$ cat config.mk
export PLATFORM = ihp-sg13g2
export DESIGN_NAME = mem_port_arbiter
export DESIGN_NICKNAME = d
export VERILOG_FILES = /design/src/rtl/mem_arb_pkg.sv /design/src/rtl/arb_grant_2.sv /design/src/rtl/mem_port_arbiter.sv
export SDC_FILE = /design/constraint.sdc
export NUM_CORES = 1
export LEC_CHECK = 0
export CELL_PAD_IN_SITES_DETAIL_PLACEMENT = 0
export CELL_PAD_IN_SITES_GLOBAL_PLACEMENT = 2
export CORE_MARGIN = 22
export CORE_UTILIZATION = 30
export DETAILED_ROUTE_END_ITERATION = 12
export DONT_BUFFER_PORTS = 1
export PLACE_DENSITY = 0.87
export SYNTH_ARGS = -nofsm -noshare
export SYNTH_HDL_FRONTEND = slang
export SYNTH_SLANG_ARGS = --single-unit
export TNS_END_PERCENT = 30
$ cat constraint.sdc
create_clock -name clk_i -period 2 [get_ports clk_i]
set_input_delay 0.2 -clock clk_i [delete_from_list [all_inputs] [get_ports clk_i]]
set_output_delay 0.2 -clock clk_i [all_outputs]
set_load 0.01 [all_outputs]
$ cat src/rtl/mem_arb_pkg.sv
// rtl/mem_arb_pkg.sv - shared types and constants for the unified-memory port arbiter
package mem_arb_pkg;

  localparam int DEF_ADDR_W = 13;
  localparam int DEF_DATA_W = 32;

  localparam logic [1:0] FMT_BYTE = 2'b00;
  localparam logic [1:0] FMT_HALF = 2'b01;
  localparam logic [1:0] FMT_WORD = 2'b10;

  typedef enum logic [1:0] {
    OWN_NONE  = 2'b00,
    OWN_INSTR = 2'b01,
    OWN_DATA  = 2'b10
  } owner_t;

endpackage

$ cat src/rtl/arb_grant_2.sv
// rtl/arb_grant_2.sv - two-way grant: data priority with fetch starvation guard, or round robin (ARB_ROUND_ROBIN_EN)
module arb_grant_2 #(
  parameter int STARVE_MAX = 3
) (
  input  logic i_clk,
  input  logic i_rst,
  input  logic i_ireq,
  input  logic i_dreq,
  output logic o_igrant,
  output logic o_dgrant
);

  logic w_contend;
  assign w_contend = i_ireq & i_dreq;

`ifdef ARB_ROUND_ROBIN_EN
  // 1 = instruction port won the most recent grant.
  logic r_last_instr;

  always_comb begin
    o_igrant = w_contend ? ~r_last_instr : i_ireq;
    o_dgrant = i_dreq & ~o_igrant;
  end

  always_ff @(posedge i_clk) begin
    if (i_rst) begin
      r_last_instr <= 1'b1;
    end else if (o_igrant) begin
      r_last_instr <= 1'b1;
    end else if (o_dgrant) begin
      r_last_instr <= 1'b0;
    end
  end
`else
  logic [3:0] r_starve_cnt;
  logic       w_force_i;

  assign w_force_i = w_contend & (r_starve_cnt == 4'(STARVE_MAX));

  always_comb begin
    o_igrant = i_ireq & (~i_dreq | w_force_i);
    o_dgrant = i_dreq & ~o_igrant;
  end

  // Counts consecutive contentions lost by fetch; saturates so the force stays armed.
  always_ff @(posedge i_clk) begin
    if (i_rst) begin
      r_starve_cnt <= 4'd0;
    end else if (o_igrant | ~i_ireq) begin
      r_starve_cnt <= 4'd0;
    end else if (r_starve_cnt != 4'(STARVE_MAX)) begin
      r_starve_cnt <= r_starve_cnt + 4'd1;
    end
  end
`endif

endmodule

$ cat src/rtl/mem_port_arbiter.sv
// rtl/mem_port_arbiter.sv - shares one sync RAM between fetch and data ports; ARB_ROUND_ROBIN_EN selects round robin
module mem_port_arbiter
  import mem_arb_pkg::*;
#(
  parameter int ADDR_W     = DEF_ADDR_W,
  parameter int DATA_W     = DEF_DATA_W,
  parameter int STARVE_MAX = 3
) (
  input  logic              clk_i,
  input  logic              rst_i,
  input  logic              i_req_i,
  input  logic [ADDR_W-1:0] i_addr_i,
  output logic              i_gnt_o,
  output logic              i_rvalid_o,
  output logic [DATA_W-1:0] i_rdata_o,
  input  logic              d_req_i,
  input  logic              d_we_i,
  input  logic [ADDR_W-1:0] d_addr_i,
  input  logic [DATA_W-1:0] d_wdata_i,
  input  logic [1:0]        d_format_i,
  input  logic              d_sign_i,
  output logic              d_gnt_o,
  output logic              d_rvalid_o,
  output logic [DATA_W-1:0] d_rdata_o,
  output logic              mem_en_o,
  output logic              mem_we_o,
  output logic [ADDR_W-1:0] mem_addr_o,
  output logic [DATA_W-1:0] mem_din_o,
  output logic [1:0]        mem_format_o,
  output logic              mem_sign_o,
  input  logic [DATA_W-1:0] mem_dout_i
);

  logic   w_i_req;
  logic   w_d_req;
  owner_t r_rd_owner;

  // Masking requests during reset keeps every grant and mem_* output low.
  assign w_i_req = i_req_i & ~rst_i;
  assign w_d_req = d_req_i & ~rst_i;

  arb_grant_2 #(
    .STARVE_MAX(STARVE_MAX)
  ) u_grant (
    .i_clk   (clk_i),
    .i_rst   (rst_i),
    .i_ireq  (w_i_req),
    .i_dreq  (w_d_req),
    .o_igrant(i_gnt_o),
    .o_dgrant(d_gnt_o)
  );

  always_comb begin
    mem_en_o     = 1'b0;
    mem_we_o     = 1'b0;
    mem_addr_o   = '0;
    mem_din_o    = '0;
    mem_format_o = 2'b00;
    mem_sign_o   = 1'b0;
    if (i_gnt_o) begin
      mem_en_o     = 1'b1;
      mem_addr_o   = i_addr_i;
      mem_format_o = FMT_WORD;
    end else if (d_gnt_o) begin
      mem_en_o     = 1'b1;
      mem_we_o     = d_we_i;
      mem_addr_o   = d_addr_i;
      mem_din_o    = d_wdata_i;
      mem_format_o = d_format_i;
      mem_sign_o   = d_sign_i;
    end
  end

  always_ff @(posedge clk_i) begin
    if (rst_i) begin
      r_rd_owner <= OWN_NONE;
    end else if (i_gnt_o) begin
      r_rd_owner <= OWN_INSTR;
    end else if (d_gnt_o & ~d_we_i) begin
      r_rd_owner <= OWN_DATA;
    end else begin
      r_rd_owner <= OWN_NONE;
    end
  end

  // A reset in the cycle after a grant drops that read's rvalid.
  assign i_rvalid_o = (r_rd_owner == OWN_INSTR) & ~rst_i;
  assign d_rvalid_o = (r_rd_owner == OWN_DATA) & ~rst_i;
  assign i_rdata_o  = mem_dout_i;
  assign d_rdata_o  = mem_dout_i;

endmodule

After elaboration in Yosys (flattened, before gate mapping). Index checks and enable logic that the tools add are counted.

Bits in registers: 6. Input bits: 98. Output and inout port bits: 118. Word-level logic and storage cells: 40.

$add $sub $neg: 1. Eq/ne operators: 4. Multiplexer cells: 14. Bitwise gates (word level): 16. Reduce and logical (&&, ||, !) cells: 2.

Operators with widths (count): 32-bit 2-to-1 mux (2); 13-bit 2-to-1 mux (2); 1-bit AND (9); 1-bit 2-to-1 mux (7); 2-bit 2-to-1 mux (3); 1-bit inverter (5); 4-bit by 1-bit adder with 4-bit output, second input constant (1); 4-bit by 2-bit == test with 1-bit output, second input constant (1); 4-bit by 2-bit != test with 1-bit output, second input constant (1); 2-bit OR reduction (2); 2-bit by 1-bit == test with 1-bit output, second input constant (1); 2-bit == test, second input constant (1); 1-bit bitwise OR (2).

Longest topological paths before layout. Gate-level depths: netlist (run 1).

Depth after elaboration: 11. Depth in mapped cells: 5. Depth with buffers taken out: 3.

Cells and area by module. A second synthesis (run 1) with hierarchy kept.

Cells, all modules: 171. Area, all modules: 1861.6 um2.

By module, submodules not included: mem_port_arbiter (instances 1, cells an instance 148, area each 1493.3 um2, seq. area each 98.0 um2); arb_grant_2 (instances 1, cells an instance 23, area each 368.3 um2, seq. area each 196.0 um2).

Worst setup path before layout (run 1). Ideal clock, no wire load.

Path type: register -> output. From: reg u_grant.r_starve_cnt[2]. To: out mem_format_o[1]. Arrival: 0.761 ns. Required time: 1.800 ns. Path slack: 1.039 ns. Cell stages (with the launch flop): 5. Buffers on the path: 1. Path through: dfrbpq_1 -> nor2_2 -> nand3_1 -> buf_1 -> a221oi_1.

Cells in the longest elaborated chain, start to end: 8.

Ends and longest elaborated chain: from (decl) (RTL line arb_grant_2.sv:35) `logic [3:0] r_starve_cnt;`; from (signal assigned) (RTL line arb_grant_2.sv:52) `r_starve_cnt <= r_starve_cnt + 4'd1;`; 4-bit by 2-bit == test with 1-bit output * (RTL line arb_grant_2.sv:38) `assign w_force_i = w_contend & (r_starve_cnt == 4'(STARVE_MAX));`; 1-bit AND * (RTL line arb_grant_2.sv:38); 1-bit bitwise OR * (RTL line arb_grant_2.sv:41) `o_igrant = i_ireq & (~i_dreq | w_force_i);`; 1-bit AND * (RTL line arb_grant_2.sv:41); 1-bit inverter (RTL line arb_grant_2.sv:42) `o_dgrant = i_dreq & ~o_igrant;`; 1-bit AND (RTL line arb_grant_2.sv:42); 2-bit 2-to-1 mux (RTL line mem_port_arbiter.sv:64) `end else if (d_gnt_o) begin`; 2-bit 2-to-1 mux * (RTL line mem_port_arbiter.sv:60) `if (i_gnt_o) begin`; to (decl) (RTL line mem_port_arbiter.sv:29) `output logic [1:0] mem_format_o,`.

Every way passes the cells marked *; elsewhere a longest branch is shown, timed or not.

Final worst setup path (run 1).
From: reg u_grant.r_starve_cnt[3]. To: out mem_din_o[5].

Cells in the longest elaborated chain, start to end: 8.

Ends and longest elaborated chain: 4-bit by 2-bit == test with 1-bit output * (RTL line arb_grant_2.sv:38); 1-bit AND * (RTL line arb_grant_2.sv:38); 1-bit bitwise OR * (RTL line arb_grant_2.sv:41); 1-bit AND * (RTL line arb_grant_2.sv:41); 1-bit inverter (RTL line arb_grant_2.sv:42); 1-bit AND (RTL line arb_grant_2.sv:42); 32-bit 2-to-1 mux (RTL line mem_port_arbiter.sv:64); 32-bit 2-to-1 mux * (RTL line mem_port_arbiter.sv:60); to (decl) (RTL line mem_port_arbiter.sv:28) `output logic [DATA_W-1:0] mem_din_o,`.

Marked as above.

==> results_dict.tcl, run 1 <==
set metrics [dict create \
    synthCells 241 \
    slowest_stage "nand3_1" \
    drv_cap 0 \
    area_delta_synth_final_pct -16.0 \
    dieArea_sq_um 18900 \
    stdcell_count 184 \
    dr.pass1.iters 4 \
    max-slew-margin-rel 0.892 \
    wl_metal2_um 4660 \
    switching_share 0.257 \
    worstPathArrival_ns 1.34 \
    cts-root-buf "buf_4" \
    cp-end-kind "output pin" \
    path_clk_slew_ns 0.03 \
    postCtsSetupBuffers 0 \
    drive_above_1_share 0.0326 \
    rows 24 \
    dpl.hpwl_um 7160 \
    criticalPathCategory "register to output pin" \
    chipWidth_um 138 \
    p_leak_nw 390 \
    r2r_slack_ns 0.96 \
    yosys_warnings 1 \
    synth-seq-area-share 0.112 \
    insertion_delay_ns 0.16 \
    postCtsResizedCells 0 \
    grt_antenna_before_repair 0 \
    yosysUniqueCellTypes 25 \
    ioPinCount 216 \
    min-delay-start "d_we_i" \
    totalWireLength_um 8550 \
    tightest_slew_ns 0.272 \
    drc 0 \
    tritoncts "done" \
    grt_pass1_vias 1410 \
    outcome "completed" \
    ir_worst_vdd_uv 864 \
    vias_per_cell 8.05 \
    num_vias 1482 \
    rsz0062_at_grt "no" \
    clock.fmax_ghz 0.650 \
    avgSynthCellArea_sq_um 10.9 \
    ctsHoldBuffers 0 \
    cts_buffers 3 \
    die_height_um 138 \
    drv_fanout 0 \
    clock-sinks 6 \
    finalHoldViolCount 0 \
    reg2regPathDepth 4 \
    worstHoldPathCells 1 \
    drt_iter0_markers 59 \
    wl_per_cell_um 46.5 \
    min_period_ns 1.54 \
    worstPathRequired_ns 1.80 \
    crit_chain "nor2_2 > nand3_1 > buf_1 > buf_1 > and4_1" \
    slew_viol_final 0 \
    final_nets 284 \
    grt_pass1_wl_um 11800 \
    powerDensity_nw_per_um2 155 \
    ctsHtreeMaxLevel 1 \
    antennaDiodeCount 0 \
    fin_setup_tns_ns 0 \
    nWellTaps 0 \
    ys_seq_elements 6 \
    port-buffer-count 0 \
    pwr-share-seq 0.485 \
    final_area_sq_um 2210 \
    r2r_end "r_rd_owner[0]$_SDFF_PP0_" \
    p_int_mw 0.254 \
    syn-cell-area_sq_um 2630 \
    switchingPower_mw 0.0880 \
    start_util 0.311 \
    wl_metal3_um 3750 \
    hold_class "input pin to register" \
    grt_use_total 0.0572 \
    finalClockSkew_ns 0.000401 \
    core_sq_um 8450 \
    setup_viol 0 \
    path_common_cell "buf_1" \
    crit-reg2reg-launch "u_grant.r_starve_cnt[3]$_SDFFE_PP0P_" \
    path_max_fanout 8 \
    clockBufferDepth 2 \
    place_inst 181 \
    start_kind "register" \
    clock_power_share 0.253 \
    grt-ovfl-total 0 \
    metal4_length_um 147 \
    min_to "r_rd_owner[1]$_SDFF_PP0_" \
    place.gp.congestion 0.568 \
    ant_nets 0 \
    grt_max_degree 55 \
    slowest_delay_ns 0.29 \
    dpl_cell_area_sq_um 2170 \
    finalCritPeriodShare 0.769 \
    pwr-share-comb 0.263 \
]
power groups by stage:
stage                     clock network [mW]  registers [mW]  logic, mW
after floorplan                            0           0.167      0.122
after global placement                     0           0.168     0.0893
after detailed placement                   0           0.168     0.0896
after CTS                             0.0901           0.166     0.0901
after global routing                  0.0973           0.166     0.0971
final                                 0.0865           0.166     0.0899
sequential cells by signal, summed over array words and instances, names as in the netlist:
signal and count:
u_grant.r_starve_cnt 4, r_rd_owner 2
cells in the mapped netlist:
cell type	n	area, sq um
a21o_1	13	165
a21oi_1	4	36.3
a221oi_1	1	14.5
and2_1	1	9.07
and3_1	2	25.4
and4_1	35	508
buf_1	79	573
buf_2	9	81.6
buf_4	2	29.0
dfrbpq_1	6	294
inv_1	5	27.2
nand2_1	1	7.26
nand2b_1	1	9.07
nand3_1	28	254
nand3b_1	14	178
nand4_1	26	283
nor2_1	4	29.0
nor2_2	1	10.9
nor2b_1	2	18.1
nor2b_2	1	12.7
nor3_1	2	18.1
nor4_1	1	10.9
tiehi	1	7.26
xnor2_1	1	14.5
xor2_1	1	14.5
placed cells by master, fill, tap and decap left out, drive strengths merged:
master  netlist  routed
a21o         13      13
a21oi         4       4
a221oi        1       1
and2          1       1
and3          2       2
and4         35      35
buf          90      28
dfrbpq        6       6
inv           5       5
nand2         1       1
nand2b        1       1
nand3        28      28
nand3b       14      14
nand4        26      26
nor2          5       5
nor2b         3       3
nor3          2       2
nor4          1       1
tiehi         1       6
xnor2         1       1
xor2          1       1
worst max path at each step:
| stage | slack [ns] | to | start | cells past startpoint |
|---|---|---|---|---|
| floorplan | 1.04 | mem_format_o[1] | u_grant.r_starve_cnt[2]$_SDFFE_PP0P_ | 4 |
| global placement | 0.73 | mem_addr_o[2] | u_grant.r_starve_cnt[2]$_SDFFE_PP0P_ | 5 |
| detailed placement | 0.64 | mem_din_o[31] | u_grant.r_starve_cnt[2]$_SDFFE_PP0P_ | 5 |
| CTS | 0.46 | mem_din_o[31] | u_grant.r_starve_cnt[2]$_SDFFE_PP0P_ | 5 |
| global route | 0.33 | mem_din_o[31] | u_grant.r_starve_cnt[2]$_SDFFE_PP0P_ | 5 |
| finish | 0.46 | mem_din_o[5] | u_grant.r_starve_cnt[3]$_SDFFE_PP0P_ | 5 |
final cells by class:
type	count	area, sq um
clock buffers	3	43.5
flip-flops and latches	6	294
multi-input cells	139	1620
fillers	622	6240
inverters	5	27.2
tie cells	6	43.5
repair buffers	25	183
kinds of logic after synthesis:
logic type	after synthesis	synth area share
flip-flops	6	0.112
buffers and inverters	95	0.270
other	1	0.00276
AO/OA/AOI/OAI	18	0.0821
AND/OR/NAND/NOR	119	0.522
XOR/XNOR	2	0.0110
through the flow:
step | hold slack [ns] | total power, mW | utilization | setup WS (ns)
4_1_cts | 0.0995 | 0.346 | 0.262 | 0.456
3_3_place_gp | 0.266 | 0.257 | 0.256 | 0.734
2_1_floorplan | 0.260 | 0.289 | - | 1.04
6_report | 0.103 | 0.343 | 0.262 | 0.461
5_1_grt | 0.0967 | 0.360 | 0.262 | 0.334
3_5_place_dp | 0.272 | 0.257 | 0.256 | 0.636
routing by layer:
metal,up-vias,global-route usage,part of all wire
Metal2,747,0.149,0.54
Metal5,-,0,0
Metal4,0,0.000733,0.017
Metal1,709,-,-
Metal3,26,0.0867,0.44
worst max-delay path: cells and delay by family, from the launching register on:
family | cells | cell delay (ns)
buf+inv | 2 | 0.34
flops | 1 | 0.21
simple gates | 3 | 0.61
No activity file was read; power rests on OpenSTA's default activity.
==> run 2: changes to the inputs <==
Settings changed: CORE_UTILIZATION 30 to 29, PLACE_DENSITY 0.87 to 0.85.
Clock period 2 ns to 1.5 ns, I/O delays scaled along.
==> results_dict.tcl, run 2 (synthesized netlist as in run 1, its figures left out) <==
set metrics [dict create \
    outcome "completed" \
    die_height_um 139 \
    finalClockSkew_ns 0.000964 \
    dpl.hpwl_um 6750 \
    insertion_delay_ns 0.16 \
    final_common_cell "and4_1" \
    cp-end-kind "output pin" \
    setup_viol 0 \
    ant_nets 0 \
    finalHoldViolCount 0 \
    grt-ovfl-total 0 \
    start_kind "register" \
    regMostFlops "u_grant.r_starve_cnt" \
    finalCritPeriodShare 0.927 \
    chipWidth_um 139 \
    start_util 0.293 \
    path_max_fanout 8 \
    vias_per_cell 7.86 \
    powerDensity_nw_per_um2 197 \
    largest_reg_flops 4 \
    ctsHtreeMaxLevel 1 \
    area_delta_synth_final_pct -12.6 \
    hold_class "input pin to register" \
    rows 25 \
    final_cell_mix "and4_1, nand3_1, nand4_1" \
    finalWorstSetupSlack_ns 0.110 \
    drive_above_1_share 0.0642 \
    drt_iter0_markers 79 \
    nWellTaps 0 \
    clock.fmax_ghz 0.719 \
    max-slew-margin-rel 0.883 \
    drv_fanout 0 \
    clock-sinks 6 \
    tightest_slew_ns 0.292 \
    dp_worst_setup_slack_ns 0.295 \
    criticalPathCategory "register to output pin" \
    grt_max_degree 55 \
    clockBufferDepth 2 \
    p_leak_nw 421 \
    worstPathArrival_ns 1.24 \
    reg2regPathDepth 3 \
    top_regs "u_grant.r_starve_cnt (4), r_rd_owner (2)" \
    totalWireLength_um 8030 \
    rsz0062_at_grt "no" \
    final_nets 287 \
    wl_per_cell_um 43.0 \
    slew_viol_final 0 \
    cts-root-buf "buf_4" \
    grt_pass1_wl_um 11100 \
    port-buffer-count 0 \
    drv_cap 0 \
    antennaDiodeCount 0 \
    core_sq_um 8980 \
    path_clk_slew_ns 0.03 \
    place.gp.congestion 0.635 \
    grt_use_total 0.0518 \
    tritoncts "done" \
    grt_pass1_vias 1424 \
    postCtsSetupBuffers 0 \
    grt_antenna_before_repair 0 \
    worstHoldPathCells 1 \
    worstPathRequired_ns 1.35 \
    fin_setup_tns_ns 0 \
    min_period_ns 1.39 \
    ir_worst_vdd_uv 2460 \
    drc 0 \
    dr.pass1.iters 4 \
    dieArea_sq_um 19400 \
    ioPinCount 216 \
    num_vias 1470 \
    cts_buffers 3 \
]
[run 2: cell types whose count changed in the layout (fill, tap and decap cells not counted)]
cell / before / now
buf_2: 1 / 3
buf_1: 24 / 21
buf_8: 0 / 4
[run 2: report_power, final]
part | internal (mW) | switching, mW
clock network | 0.0728 | 0.0380
registers | 0.220 | 0.00122
logic | 0.0468 | 0.0725
total | 0.340 | 0.112
[run 2: final cells by class]
type	instances	area [sq um]
fill	647	6680
multi-input combinational	139	1620
timing repair buffer	28	274
inverter	5	27.2
sequential	6	294
tie	6	43.5
clock buffer	3	43.5
[run 2: metrics by stage]
stage | hold slack [ns] | utilization | power, mW | instances | instance area, sq um
floorplan | 0.210 | - | 0.386 | 246 | 2670
global placement | 0.213 | 0.251 | 0.343 | 184 | 2260
detailed placement | 0.213 | 0.251 | 0.344 | 184 | 2260
CTS | 0.0425 | 0.256 | 0.458 | 187 | 2300
global route | 0.0387 | 0.256 | 0.475 | 187 | 2300
finish | 0.0473 | 0.256 | 0.452 | 187 | 2300
[run 2: worst max-delay path, cell delays in order, from the launching register on]
cell,delay [ns]
dfrbpq_1,0.22
and2_1,0.16
buf_1,0.17
buf_1,0.19
a21o_1,0.14
nand4_1,0.20
[run 2: per-layer routing]
| layer | up-vias | track usage | routed length [um] |
|---|---|---|---|
| Metal1 | 712 | - | - |
| Metal2 | 704 | 0.114 | 3540 |
| Metal3 | 54 | 0.0928 | 4310 |
| Metal4 | 0 | 0.00340 | 188 |
| Metal5 | - | 0 | 0 |
[run 2: timing repair]
action	4_1_cts	5_1_grt
hold buffers	0	0
resized for setup	0	1
endpoints found under the setup margin	0	2
[run 2: path summary, 6_finish.rpt]
kind | to | slack [ns] | start
max reg2reg | r_rd_owner[0]$_SDFF_PP0_ | 0.65 | u_grant.r_starve_cnt[2]$_SDFFE_PP0P_
min | r_rd_owner[1]$_SDFF_PP0_ | 0.05 | d_we_i
min reg2reg | u_grant.r_starve_cnt[0]$_SDFFE_PP0P_ | 0.30 | u_grant.r_starve_cnt[0]$_SDFFE_PP0P_
max | mem_addr_o[12] | 0.11 | u_grant.r_starve_cnt[0]$_SDFFE_PP0P_
==> run 3: changes to the inputs <==
==> constraint.sdc (replaced) <==
create_clock -name clk_i -period 1.5 [get_ports clk_i]
set_input_delay 0.3 -clock clk_i [delete_from_list [all_inputs] [get_ports clk_i]]
set_output_delay 0.3 -clock clk_i [all_outputs]
set_load 0.01 [all_outputs]
==> results_dict.tcl, run 3 (synthesized netlist as in run 1, its figures left out) <==
set metrics [dict create \
    start_kind "register" \
    grt_max_degree 55 \
    regArea_sq_um 294 \
    drv_cap 0 \
    top_regs "u_grant.r_starve_cnt (4), r_rd_owner (2)" \
    grt-ovfl-total 0 \
    chipWidth_um 139 \
    ir_worst_vdd_uv 1330 \
    pwr-share-seq 0.480 \
    vias_per_cell 7.52 \
    finish.utilization 0.258 \
    finalClockSkew_ns 0.00356 \
    wl_per_cell_um 42.9 \
    core_sq_um 8980 \
    cp-end-kind "output pin" \
    cts_buffers 3 \
    place_inst 187 \
    multi_input_area_sq_um 1620 \
    finalHoldViolCount 0 \
    finalPower_mw 0.462 \
    clockBufferDepth 2 \
    dieArea_sq_um 19400 \
    ctsHtreeMaxLevel 1 \
    hold_class "input pin to register" \
    area_delta_synth_final_pct -11.8 \
    num_vias 1436 \
    outcome "completed" \
    dpl.hpwl_um 6840 \
    p_leak_nw 420 \
    clock.fmax_ghz 0.704 \
    min_period_ns 1.42 \
    switching_share 0.259 \
    max-slew-margin-rel 0.896 \
    num-fill-cells 647 \
    grt_pass1_wl_um 11200 \
    totalWireLength_um 8190 \
    port-buffer-count 0 \
    largest_reg_flops 4 \
    cts-root-buf "buf_4" \
    stdcell_count 191 \
    path_clk_slew_ns 0.04 \
    regMostFlops "u_grant.r_starve_cnt" \
    finalCritPeriodShare 0.947 \
    die_height_um 139 \
    drt_iter0_markers 47 \
    insertion_delay_ns 0.16 \
    grt_pass1_vias 1383 \
    clock_power_share 0.257 \
    fin_setup_tns_ns 0 \
    ant_nets 0 \
    timing.hold.ws_ns 0.196 \
    start_util 0.293 \
    setup_viol 0 \
    final_nets 291 \
    pwr-share-comb 0.263 \
    p_int_mw 0.342 \
    criticalPathCategory "register to output pin" \
    powerDensity_nw_per_um2 199 \
    drc 0 \
    path_max_fanout 8 \
    final_cell_mix "and4_1, nand3_1, nand4_1" \
    drv_fanout 0 \
    final_common_cell "and4_1" \
    tightest_slew_ns 0.261 \
    nWellTaps 0 \
    tritoncts "done" \
    dr.pass1.iters 4 \
    rows 25 \
    worstPathRequired_ns 1.20 \
    slew_viol_final 0 \
    grt_use_total 0.0529 \
    ioPinCount 216 \
    clock-sinks 6 \
    antennaDiodeCount 0 \
    rsz0062_at_grt "no" \
    worstPathArrival_ns 1.12 \
    switchingPower_mw 0.120 \
    grt_antenna_before_repair 0 \
    place.gp.congestion 0.626 \
    drive_above_1_share 0.0890 \
]
-- run 3: cell types whose count changed in the layout (fill, tap and decap cells not counted) --
cell	delta
buf_1	-1
buf_8	-2
buf_2	+5
buf_4	+2
-- run 3: final cells by class --
cell class | instances | area share
multi-input cells | 139 | 0.697
flip-flops and latches | 6 | 0.127
repair buffers | 32 | 0.127
clock buffers | 3 | 0.0188
tie cells | 6 | 0.0188
inverters | 5 | 0.0117
-- run 3: final timing paths --
path                                                           start  slack (ns)                                   end  cells past startpoint
worst min-delay path                                          d_we_i        0.20              r_rd_owner[1]$_SDFF_PP0_                      1
worst max-delay path            u_grant.r_starve_cnt[0]$_SDFFE_PP0P_        0.08                         mem_addr_o[6]                      6
worst max register to register  u_grant.r_starve_cnt[0]$_SDFFE_PP0P_        0.67              r_rd_owner[0]$_SDFF_PP0_                      5
worst min register to register  u_grant.r_starve_cnt[0]$_SDFFE_PP0P_        0.30  u_grant.r_starve_cnt[0]$_SDFFE_PP0P_                      1
-- run 3: worst max-delay path: stages, from the launching register on --
cell and delay, ns:
dfrbpq_1 0.21, and2_1 0.11, buf_2 0.12, buf_2 0.12, buf_2 0.11, a21o_1 0.11, nand4_1 0.17
-- run 3: metrics by stage --
stage	setup slack, ns	cell area [sq um]
after floorplan	0.341	2670
after global placement	0.210	2260
after detailed placement	0.163	2260
after CTS	0.00391	2300
after global routing	0.0107	2320
final	0.0789	2320
-- run 3: power by group through the flow --
stage	clock network [mW]	logic [mW]	registers, mW
detailed placement	0	0.123	0.224
floorplan	0	0.162	0.223
finish	0.119	0.121	0.221
global route	0.127	0.133	0.221
global placement	0	0.121	0.223
CTS	0.120	0.123	0.221
-- run 3: timing repair --
| item | 4_1_cts | 5_1_grt |
|---|---|---|
| endpoints found under the setup margin | 3 | 36 |
| hold buffers | 0 | 0 |
| setup buffers | 0 | 1 |
| resized for setup | 1 | 3 |
| pin swaps | 0 | 1 |
-- run 3: routing by layer --
layer   GRT usage  vias to the layer above  routed length (um)
Metal1          -                      720                   -
Metal2      0.122                      674                3760
Metal3     0.0901                       42                4240
Metal4    0.00340                        0                 186
Metal5          0                        -                   0
